==> config.mk <==
export PLATFORM = asap7
export DESIGN_NAME = pdm_mic_interface
export DESIGN_NICKNAME = d
export VERILOG_FILES = /design/src/rtl/pdm_mic_interface.sv
export SDC_FILE = /design/constraint.sdc
export NUM_CORES = 1
export LEC_CHECK = 0
export BUFFER_PORTS_ARGS = -buffer_cell BUFx2_ASAP7_75t_R
export CAP_MARGIN = 20
export CORE_ASPECT_RATIO = 2
export CORE_MARGIN = 1.5
export CORE_UTILIZATION = 30
export CORNER = TC
export CTS_BUF_LIST = BUFx16f_ASAP7_75t_R
export CTS_CLUSTER_SIZE = 28
export DETAILED_ROUTE_END_ITERATION = 10
export PLACE_DENSITY = 0.58
export REMOVE_ABC_BUFFERS = 1
export SYNTH_ARGS = -nofsm -noshare
export SYNTH_HDL_FRONTEND = slang
export SYNTH_SLANG_ARGS = --single-unit
==> constraint.sdc <==
# times in ps, capacitances in fF
create_clock -name clk_i -period 410 [get_ports clk_i]
set_input_delay 82 -clock clk_i [delete_from_list [all_inputs] [get_ports clk_i]]
set_output_delay 82 -clock clk_i [all_outputs]
set_load 0.5 [all_outputs]
==> src/rtl/pdm_mic_interface.sv <==
// PDM microphone front end: generates the mic clock, synchronises pad data and
// emits channel-tagged one-bit samples after a warm-up period.
module pdm_mic_interface #(
  parameter int unsigned WARMUP_CYCLES = 1024,
  parameter int unsigned SYNC_STAGES   = 2
) (
  input  logic       clk_i,
  input  logic       rst_i,
  input  logic       enable_i,
  input  logic [7:0] clock_divisor_i,
  input  logic [1:0] channel_mode_i,
  input  logic       pdm_data_i,
  output logic       pdm_clk_o,
  output logic       pdm_o,
  output logic       valid_o,
  output logic       channel_o,
  output logic       running_o
);

  localparam int unsigned WarmW = $clog2(WARMUP_CYCLES) + 1;

  typedef enum logic [1:0] {StIdle, StWarmup, StRun} state_e;

  state_e             state_q, state_d;
  logic [7:0]         div_q, div_d;
  logic [1:0]         mode_q, mode_d;
  logic [7:0]         cnt_q, cnt_d;
  logic [WarmW-1:0]   warm_q, warm_d;
  logic               pdm_clk_q, pdm_clk_d;
  logic               edge_q, edge_d;
  logic               pdm_q, pdm_d;
  logic               valid_q, valid_d;
  logic               channel_q, channel_d;
  logic               running_q, running_d;
  logic [SYNC_STAGES-1:0] sync_q;

  logic sync_bit;
  assign sync_bit = sync_q[SYNC_STAGES-1];

  always_comb begin
    state_d   = state_q;
    div_d     = div_q;
    mode_d    = mode_q;
    cnt_d     = cnt_q;
    warm_d    = warm_q;
    pdm_clk_d = pdm_clk_q;
    edge_d    = 1'b0;
    pdm_d     = pdm_q;
    valid_d   = 1'b0;
    channel_d = channel_q;

    unique case (state_q)
      StIdle: begin
        cnt_d     = '0;
        warm_d    = '0;
        pdm_clk_d = 1'b0;
        if (enable_i) begin
          state_d = StWarmup;
          div_d   = (clock_divisor_i < 8'd2) ? 8'd2 : clock_divisor_i;
          mode_d  = channel_mode_i;
        end
      end
      StWarmup, StRun: begin
        if (!enable_i) begin
          state_d   = StIdle;
          cnt_d     = '0;
          warm_d    = '0;
          pdm_clk_d = 1'b0;
        end else begin
          if (cnt_q == div_q - 8'd1) begin
            pdm_clk_d = ~pdm_clk_q;
            cnt_d     = '0;
            edge_d    = 1'b1;
          end else begin
            cnt_d = cnt_q + 8'd1;
          end
          // edge_q marks the cycle in which pdm_clk_o shows its new level
          if (state_q == StWarmup && edge_q && pdm_clk_q) begin
            if (warm_q == WarmW'(WARMUP_CYCLES - 1)) begin
              state_d = StRun;
            end else begin
              warm_d = warm_q + 1'b1;
            end
          end
        end
      end
      default: state_d = StIdle;
    endcase

    if (state_q == StRun && edge_q) begin
      if (!pdm_clk_q && mode_q != 2'b01) begin
        pdm_d     = sync_bit;
        channel_d = 1'b0;
        valid_d   = 1'b1;
      end else if (pdm_clk_q && mode_q != 2'b00) begin
        pdm_d     = sync_bit;
        channel_d = 1'b1;
        valid_d   = 1'b1;
      end
    end

    running_d = (state_d == StRun);
  end

  always_ff @(posedge clk_i) begin
    if (rst_i) begin
      state_q   <= StIdle;
      div_q     <= '0;
      mode_q    <= '0;
      cnt_q     <= '0;
      warm_q    <= '0;
      pdm_clk_q <= 1'b0;
      edge_q    <= 1'b0;
      pdm_q     <= 1'b0;
      valid_q   <= 1'b0;
      channel_q <= 1'b0;
      running_q <= 1'b0;
      sync_q    <= '0;
    end else begin
      state_q   <= state_d;
      div_q     <= div_d;
      mode_q    <= mode_d;
      cnt_q     <= cnt_d;
      warm_q    <= warm_d;
      pdm_clk_q <= pdm_clk_d;
      edge_q    <= edge_d;
      pdm_q     <= pdm_d;
      valid_q   <= valid_d;
      channel_q <= channel_d;
      running_q <= running_d;
      sync_q    <= {sync_q[SYNC_STAGES-2:0], pdm_data_i};
    end
  end

  assign pdm_clk_o = pdm_clk_q;
  assign pdm_o     = pdm_q;
  assign valid_o   = valid_q;
  assign channel_o = channel_q;
  assign running_o = running_q;

endmodule

==> results.md, run 1 <==
- Gate Count Post-Synth: 205
- Hold Path Class: reg -> reg
- M4 wire length: 35 um
- Most frequent cells in the layout: DFFHQNx1 (38), BUFx2 (18), INVx1 (17), NAND2x1 (17), OR3x1 (13)
- Post-Syn Area: 27.8 sq um
- Layout cell share with drive strength beyond 1: 36.6%
- #FFs+latches synth: 38
- Die W: 9.81 um
- GR Layer Usage M2: 8.47%
- Worst r2r src: state_q[1]
- Num CTS Buffers: 5
- Setup-failing EPs final: 0
- Wire length on M3: 233 um
- Post-CTS Setup Inserts: 0
- Reg2reg setup slack: 83 ps
- Final Hold Viols: 0
- Critical Path Source Type: flip-flop
- Total track usage: 3.77%
- Max_slew headroom: 52.2%
- Initial core utilization: 30.5%
- CTS sink count: 38
- Unrepaired setup endpoints after global routing: false
- Io pins: 19
- Hold Path Depth: 1
- M3 Use GR: 7.01%
- # DRC: 0
- Worst EP arrival: 355 ps
- CTS HTree Levels: 2
- Worst Reg-to-Reg Cells: 6
- FF+latch area: 11.1 sq um
- CTS root buf: BUFx16f
- Largest net degree at the start of global routing: 20
- Port Buf Inserts: 18
- Static Leakage: 28.3 nW
- Hold path startpoint: sync_q[0]
- CP Data Required Time: 438 ps
- Slew Limit Fails: 0
- Crit-path max FO: 8
- DR WL/cell: 1.49 um
- Clock skew: 2.40 ps
- Post-CTS sizing: 0
- Min Tclk post-route: 327 ps
- Busiest grt layer: M2
- Reg2Reg Capture Point: cnt_q[7]
- Yosys warns: 1
- Fmax: 3060 MHz
- Diodes inserted: 0
- Nets: 237
- Commonest non-fill, non-tap cell in the layout: DFFHQNx1
- Antenna viol nets, final: 0
- Routed wire length: 483 um
- Syn Area/Cell: 0.136 sq um
- Core area: 91.1 sq um
- Worst Max-Slew Pin Slew: 153 ps
- Worst-Skew Late Latency: 41 ps
- Outcome: finished clean
- Clock transition at path regs: 11 ps
- Hold Crit Endpoint: sync_q[1]
- Routability congestion estimate: 0.530
- Area Overhead vs Synth: 19.4%
- M4 usage: 1.43%
- WS Path Type: reg -> reg
- CTS tree: done
- Register area share after synthesis: 39.8%
- M2 wire length: 200 um
- Hpwl dp: 358 um
- GRT overflow: 0
- Area of the multi-input gates: 15.3 sq um
- Vias: 1803
- Placed cell count: 316
- DRT Pass-1 Iters: 4
- Max VDD drop: 2680 uV
- Vias in the first global route: 1690
- CTS Hold Bufs: 0
- Vias/cell: 5.56
- Final worst-path cycle share: 79.8%
- Max Cap Viol: 0
- Setup TNS: 0 ps
- Row count: 50
- Die ar.: 163 sq um
- First-pass GRT wire length: 796 um
- Fin cells: 324
- Worst setup EP type: flip-flop
- Fillers: 447
- Max clock buf depth: 2
- Iteration-0 DRC Markers: 48
- Unique masters post-synth: 31
- Pwr/cell area: 8260 nW/um^2
- Die extent in y: 16.6 um
==> stage by stage <==
| step | hold WS [ps] | setup slack [ps] | power (mW) | area (sq um) | util, % |
|---|---|---|---|---|---|
| after floorplan | 47.7 | 92.7 | 0.140 | 27.1 | - |
| after global placement | 49.2 | 89.6 | 0.145 | 31.4 | 34.5 |
| after detailed placement | 49.9 | 80.8 | 0.145 | 31.4 | 34.5 |
| after CTS | 50.4 | 81.2 | 0.277 | 33.2 | 36.5 |
| after global routing | 51.1 | 71.5 | 0.281 | 33.2 | 36.5 |
| final | 50.0 | 82.8 | 0.274 | 33.2 | 36.5 |
==> area by class of cell <==
cell class | instances | share of cell area (%)
Tap cell | 100 | 8.78
Timing Repair Buffer | 19 | 4.21
Clock inverter | 3 | 0.527
Inverter | 18 | 2.41
Clock buffer | 5 | 4.83
Multi-Input combinational cell | 141 | 45.9
Sequential cell | 38 | 33.3
==> how the worst max path moves through the flow <==
stage	startpoint	to	slack, ps
after floorplan	warm_q[0]	warm_q[8]	93
after global placement	state_q[1]	cnt_q[7]	90
after detailed placement	state_q[1]	cnt_q[7]	81
after CTS	state_q[1]	cnt_q[7]	81
after global routing	state_q[1]	cnt_q[7]	71
final	state_q[1]	cnt_q[7]	83
==> synth_stat cells <==
cell type / instances / area share [%]
XNOR2x2: 9 / 5.2
AOI21x1: 8 / 3.4
INVx1: 17 / 2.7
OA211x2: 9 / 3.8
OR5x1: 1 / 0.42
OAI21x1: 7 / 2.9
BUFx2: 4 / 1.0
NAND2x2: 1 / 0.52
DFFHQNx1: 38 / 40
OR3x1: 13 / 4.1
AO32x1: 1 / 0.42
OA21x2: 12 / 4.4
AND3x1: 9 / 2.8
AOI22x1: 2 / 1.0
NOR2x2: 1 / 0.52
AND4x1: 3 / 1.1
NAND2x1: 17 / 5.3
INVx2: 1 / 0.21
OR4x1: 7 / 2.6
XOR2x2: 7 / 4.0
BUFx3: 3 / 0.94
BUFx6f: 1 / 0.52
NOR3x1: 2 / 1.2
NOR2x1: 6 / 1.9
OR2x2: 5 / 1.6
AND2x2: 9 / 2.8
AO221x1: 2 / 1.0
OAI22x1: 1 / 0.52
AND2x4: 1 / 0.52
AO21x1: 6 / 1.9
AND5x1: 2 / 0.84
==> metal layers <==
metal / part of all wire (%) / up-vias
M4: 7.2 / 11
M1: - / 743
M7: 0 / -
M5: 2.5 / 0
M3: 48 / 74
M2: 41 / 975
M6: 0 / 0
==> power breakdown <==
| group | total [mW] | internal, mW | switching [mW] |
|---|---|---|---|
| sequential | 0.118 | 0.114 | 0.00387 |
| clock | 0.132 | 0.0859 | 0.0457 |
| combinational | 0.0249 | 0.0140 | 0.0109 |
==> state kept, by name (all words and copies together), names as in the netlist, 2 cells and up <==
name and count:
sync_q 2, warm_q 11, mode_q 2, state_q 2
cnt_q 8, div_q 8
==> critical path, stage by stage (launching register included) <==
cell	delay, ps
DFFHQNx1	83
NOR2x2	36
OR4x1	55
OR3x1	45
OR3x1	38
XOR2x2	37
AND2x4	18
==> cells by family (layout without fill, tap and decap cells) <==
family	Yosys count	count (layout)	share of synthesized area (%)
buffers and inverters	26	45	5.40
flip-flops	38	38	39.8
AO/OA/AOI/OAI	48	48	19.4
XOR/XNOR	16	16	9.22
AND/OR/NAND/NOR	77	77	26.2
Power figures use the tool's default switching activity.
==> inputs of run 2 (changes only) <==
Clock period 410 ps to 314 ps, I/O delays scaled along.
==> run 2 against run 1 <==
Hold slack got worse by 6.6 ps; sequential share of layout area shrank 0.50 points; die area stayed put; register-to-register slack got worse by 68 ps; combinational power increased by 33%; flip-flop and latch count is the same; global-route usage down 0.077 points; utilization up 0.56 points; non-clock buffer count is 6 higher; worst setup slack worse by 68 ps.
==> results.md, run 2 (synthesis results as in run 1) <==
- Clock transition at path regs: 10 ps (about the same)
- Final worst-path cycle share: 95.2% (+15 points)
- CTS tree: done
- Max reg flops: 11 (unchanged)
- CP Data Required Time: 338 ps (-100 ps)
- Commonest non-fill, non-tap cell in the layout: DFFHQNx1
- Initial core utilization: 30.5% (unchanged)
- Routed wire length: 468 um (-3.1%)
- Vias in the first global route: 1767 (+4.6%)
- Seq pwr share: 43.1% (about the same)
- DRT Pass-1 Iters: 3 (-1)
- Most frequent cells in the layout: DFFHQNx1 (38), INVx1 (18), BUFx2 (18)
- Crit-path max FO: 9 (+1)
- Hold path startpoint: rst_i
- Outcome: finished clean
- Worst setup EP type: flip-flop
- Die extent in y: 16.6 um (unchanged)
- Min setup slack post-route: 15.1 ps (-67.7 ps)
- CTS sink count: 38 (unchanged)
- Fmax: 3350 MHz (+9.5%)
- Clock skew: 2.95 ps (+0.554 ps)
- Total track usage: 3.69% (-0.077 points)
- CTS HTree Levels: 2 (unchanged)
- Num CTS Buffers: 5 (unchanged)
- DR WL/cell: 1.42 um (-4.9%)
- Max VDD drop: 3000 uV (+12%)
- Die ar.: 163 sq um (unchanged)
- Reg2reg setup slack: 15 ps (-68 ps)
- WS Path Type: reg -> reg
- Min Tclk post-route: 299 ps (-28.3 ps)
- Hold Path Depth: 2 (+1)
- Io pins: 19 (unchanged)
- Slew Limit Fails: 0 (unchanged)
- Hold Crit Endpoint: channel_o
- First-pass GRT wire length: 793 um (-0.38%)
- Post-CTS sizing: 0 (unchanged)
- Net switching power: 0.0772 mW (+28%)
- Static Leakage: 29.3 nW (+3.5%)
- Largest net degree at the start of global routing: 20 (unchanged)
- GRT overflow: 0 (unchanged)
- Die W: 9.81 um (unchanged)
- Vias: 1805 (+0.11%)
- Max_slew headroom: 70.4% (+18 points)
- # DRC: 0 (unchanged)
- Max Cap Viol: 0 (unchanged)
- Unrepaired setup endpoints after global routing: false
- Reg2Reg Capture Point: warm_q[2]
- Area Overhead vs Synth: 21.2%
- Post-Place Worst Slack: 16.4 ps (-64.3 ps)
- Antenna viol nets, final: 0 (unchanged)
- Row count: 50 (unchanged)
- Biggest regs: warm_q x11, cnt_q x8, div_q x8
- Diodes inserted: 0 (unchanged)
- Most flop-heavy register: warm_q
- Fillers: 451 (+0.89%)
- Crit path launch: state_q[1]
- Worst Reg-to-Reg Cells: 6 (unchanged)
- P_int: 0.280 mW (+31%)
- Worst-Skew Late Latency: 40 ps (about the same)
- Final total power: 0.357 mW (+30%)
- Vias/cell: 5.47 (-1.7%)
- CTS Hold Bufs: 0 (unchanged)
- Clock power share: 47.6% (-0.3 points)
- Post-CTS Setup Inserts: 0 (unchanged)
- Pwr/cell area: 10600 nW/um^2 (+28%)
- Layout cell share with drive strength beyond 1: 37.8% (+1.2 points)
- Hpwl dp: 357 um (-0.28%)
- Max clock buf depth: 2 (unchanged)
- Combinational power share: 9.3% (+0.2 points)
- Critical Path Source Type: flip-flop
- Setup-failing EPs final: 0 (unchanged)
- Fraction of power spent switching nets: 21.6% (-0.40 points)
- Core area: 91.1 sq um (unchanged)
- Worst EP arrival: 323 ps (-32 ps)
- Worst r2r src: state_q[1]
- Worst Max-Slew Pin Slew: 94.7 ps (-58.4 ps)
- Port Buf Inserts: 18 (unchanged)
- Routability congestion estimate: 0.519 (-2.0%)
- Nets: 243 (+2.5%)
- CTS root buf: BUFx16f
- Final Hold Viols: 0 (unchanged)
- Hold Path Class: in -> reg
- Iteration-0 DRC Markers: 81 (+69%)
[run 2: cell count changes in the layout (fill, tap and decap cells not counted)]
cell,before,now
BUFx3,1,7
INVx2,4,3
INVx1,17,18
[run 2: metrics by stage]
| stage | area [sq um] | util (%) | TNS, ps | std cells | hold WS, ps |
|---|---|---|---|---|---|
| 2_1_floorplan | 27.1 | - | -5.97 | 197 | 47.7 |
| 3_3_place_gp | 32.0 | 35.1 | 0 | 322 | 49.3 |
| 3_5_place_dp | 32.0 | 35.1 | 0 | 322 | 50.8 |
| 4_1_cts | 33.7 | 37.0 | 0 | 330 | 42.6 |
| 5_1_grt | 33.7 | 37.0 | 0 | 330 | 42.7 |
| 6_report | 33.7 | 37.0 | 0 | 330 | 43.4 |
[run 2: layer usage]
layer	routed length, um	track usage (%)	vias to the layer above
M1	-	-	755
M2	200	8.11	992
M3	222	7.07	49
M4	31	1.33	9
M5	13	1.46	0
M6	0	0	0
M7	0	0	-
[run 2: how the worst max path moves through the flow]
stage,to
floorplan,warm_q[8]
global placement,cnt_q[7]
detailed placement,cnt_q[7]
CTS,cnt_q[7]
global route,warm_q[2]
finish,warm_q[2]
[run 2: worst max-delay path, cell delays in order (launching register included)]
cell and delay [ps]:
DFFHQNx1 81, XOR2x2 46, AND2x2 24, AO221x1 45
BUFx3 35, OR3x1 33, AOI22x1 15
[run 2: cell type report]
type                    instances  area (sq um)  share of cell area (%)
well taps                     100          2.92                    8.64
multi-input cells             141          15.3                    45.2
inverters                      18         0.802                    2.38
repair buffers                 25          1.92                    5.70
clock buffers                   5          1.60                    4.75
flip-flops and latches         38          11.1                    32.8
clock inverters                 3         0.160                   0.475
[run 2: power by group through the flow]
stage	clock network [mW]	registers, mW	logic (mW)
after floorplan	0	0.156	0.0263
after global placement	0	0.157	0.0328
after detailed placement	0	0.157	0.0332
after CTS	0.172	0.154	0.0333
after global routing	0.177	0.154	0.0347
final	0.170	0.154	0.0332
==> inputs of run 3 (changes only) <==
Clock period 314 ps to 285 ps, I/O delays scaled along.
==> run 3 against run 2 <==
Highest routed layer unchanged; cell area rose by 5.1%; maximum frequency rose by 7.3%; register-to-register slack got worse by 9 ps; clock skew fell by 0.69 ps; die area did not move; hold slack got worse by 6.6 ps; sequential power rose by 9.7%; non-clock buffer count rose by 19; sequential share of layout area fell by 1.6 points.
==> results.md, run 3 (synthesis results as in run 1) <==
- Outcome: finished clean
- Layout cell share with drive strength beyond 1: 43.1% (+5.3 points)
- Worst setup EP type: flip-flop
- Clock skew: 2.26 ps (-0.686 ps)
- Max_slew headroom: 70.6% (+0.14 points)
- Io pins: 19 (unchanged)
- DR WL/cell: 1.39 um (-2.1%)
- Max clock buf depth: 2 (unchanged)
- Die extent in y: 16.6 um (unchanged)
- Core Util, Final: 38.9% (+1.9 points)
- Core area: 91.1 sq um (unchanged)
- CP Data Required Time: 318 ps (-19 ps)
- Num CTS Buffers: 5 (unchanged)
- Initial core utilization: 30.5% (unchanged)
- CP peak stage delay: 62 ps (-19 ps)
- Unrepaired setup endpoints after global routing: false
- Setup TNS: 0 ps (unchanged)
- Slew Limit Fails: 0 (unchanged)
- Net switching power: 0.0823 mW (+6.6%)
- Setup-failing EPs final: 0 (unchanged)
- Seq pwr share: 43.0% (about the same)
- WS Path Type: reg -> reg
- Max reg flops: 11 (unchanged)
- Fraction of power spent switching nets: 21.0% (-0.66 points)
- Routed wire length: 483 um (+3.2%)
- Commonest non-fill, non-tap cell in the layout: DFFHQNx1
- # DRC: 0 (unchanged)
- Max Cap Viol: 0 (unchanged)
- Total track usage: 3.80% (+0.11 points)
- Worst EP arrival: 312 ps (-11 ps)
- Worst-Skew Late Latency: 40 ps (about the same)
- Worst Max-Slew Pin Slew: 94.2 ps (-0.442 ps)
- Pwr/cell area: 11100 nW/um^2 (+4.6%)
- Hold Path Depth: 2 (unchanged)
- Port Buf Inserts: 18 (unchanged)
- Final Hold Viols: 0 (unchanged)
- Row count: 50 (unchanged)
- Reg2Reg Capture Point: pdm_clk_o
- Diodes inserted: 0 (unchanged)
- Worst Reg-to-Reg Cells: 6 (unchanged)
- Die W: 9.81 um (unchanged)
- CTS HTree Levels: 2 (unchanged)
- Min Tclk post-route: 279 ps (-20.3 ps)
- Fmax: 3590 MHz (+7.3%)
- Fillers: 480 (+6.4%)
- Max VDD drop: 3320 uV (+11%)
- Post-Place Worst Slack: 1.28 ps (-15.2 ps)
- WP buf/inv: 0 (-1)
- First-pass GRT wire length: 831 um (+4.8%)
- Antenna viol nets, final: 0 (unchanged)
- Critical path cell sequence: AND5x1 -> XNOR2x2 -> OR3x1 -> AO21x2 -> OA21x2 -> AO32x1
- Placed cell count: 338 (+5.0%)
- Clock power share: 46.4% (-1.2 points)
- P_int: 0.310 mW (+11%)
- Clock transition at path regs: 10 ps (about the same)
- Static Leakage: 32.9 nW (+12%)
- GRT overflow: 0 (unchanged)
- Hpwl dp: 373 um (+4.4%)
- Hold slack: 36.9 ps (-6.57 ps)
- Critical Path Source Type: flip-flop
- Crit-path slowest cell: DFFHQNx1
- DRT Pass-1 Iters: 4 (+1)
- Hold path startpoint: rst_i
- Crit-path max FO: 5 (-4)
- CTS root buf: BUFx16f
- Most frequent cells in the layout: DFFHQNx1 (38), BUFx3 (25), BUFx2 (18)
- Vias/cell: 5.49 (+0.29%)
- Reg2reg setup slack: 6 ps (-9 ps)
- Final worst-path cycle share: 97.7% (+2.5 points)
- Hold Crit Endpoint: channel_o
- Iteration-0 DRC Markers: 32 (-60%)
- Routability congestion estimate: 0.529 (+1.9%)
- Largest net degree at the start of global routing: 20 (unchanged)
- Vias: 1909 (+5.8%)
- Hold Path Class: in -> reg
- Fin cells: 348 (+5.5%)
- Nets: 263 (+8.2%)
- Most flop-heavy register: warm_q
- Die ar.: 163 sq um (unchanged)
- CTS sink count: 38 (unchanged)
- Biggest regs: warm_q x11, cnt_q x8, div_q x8
- CP top delay family: compound AO/OA/AOI/OAI gates
- Min setup slack post-route: 6.45 ps (-8.66 ps)
- CTS tree: done
- Area Overhead vs Synth: 27.4%
- Vias in the first global route: 1881 (+6.5%)
- Worst r2r src: div_q[4]
- Combinational power share: 10.6% (+1.3 points)
[run 3: cell count changes in the layout (fill, tap and decap cells not counted), sizes merged]
cell | before | now
BUF | 30 | 49
INV | 21 | 19
OA21 | 12 | 13
[run 3: layer usage]
layer  vias to the layer above  track usage (%)  wire length, um
M1                         795                -                -
M2                        1032             8.46              212
M3                          68             7.34              230
M4                          14             1.30               27
M5                           0             1.34               12
M6                           0                0                0
M7                           -                0                0
[run 3: cell type report]
| cell class | count | area (sq um) | share of cell area [%] |
|---|---|---|---|
| Tap cell | 100 | 2.92 | 8.22 |
| Sequential cell | 38 | 11.1 | 31.2 |
| Timing Repair Buffer | 44 | 3.65 | 10.3 |
| Clock inverter | 1 | 0.0583 | 0.164 |
| Multi-Input combinational cell | 142 | 15.4 | 43.3 |
| Inverter | 18 | 0.802 | 2.26 |
| Clock buffer | 5 | 1.60 | 4.52 |
[run 3: timing repair]
item / CTS / global route
gates resized for setup: 0 / 1
pin swaps: 0 / 1
cloned: 0 / 1
setup endpoints to repair: 1 / 1
hold buffers: 0 / 0
setup buffers: 2 / 1
[run 3: worst max path at each step]
stage | startpoint | endpoint | cells past startpoint
after floorplan | warm_q[0] | warm_q[8] | 6
after global placement | state_q[1] | warm_q[2] | 6
after detailed placement | div_q[3] | pdm_clk_o | 6
after CTS | div_q[2] | pdm_clk_o | 7
after global routing | div_q[2] | pdm_clk_o | 7
final | div_q[4] | pdm_clk_o | 6
[run 3: metrics by stage]
step                total power, mW  cell area (sq um)
floorplan                     0.201               27.1
global placement              0.212               33.4
detailed placement            0.212               33.4
CTS                           0.395               35.3
global route                  0.403               35.5
finish                        0.392               35.5
[run 3: power by group through the flow]
stage	registers, mW	clock network [mW]	logic [mW]
global route	0.169	0.190	0.0437
detailed placement	0.172	0	0.0396
floorplan	0.172	0	0.0289
finish	0.169	0.182	0.0416
CTS	0.169	0.185	0.0408
global placement	0.172	0	0.0395
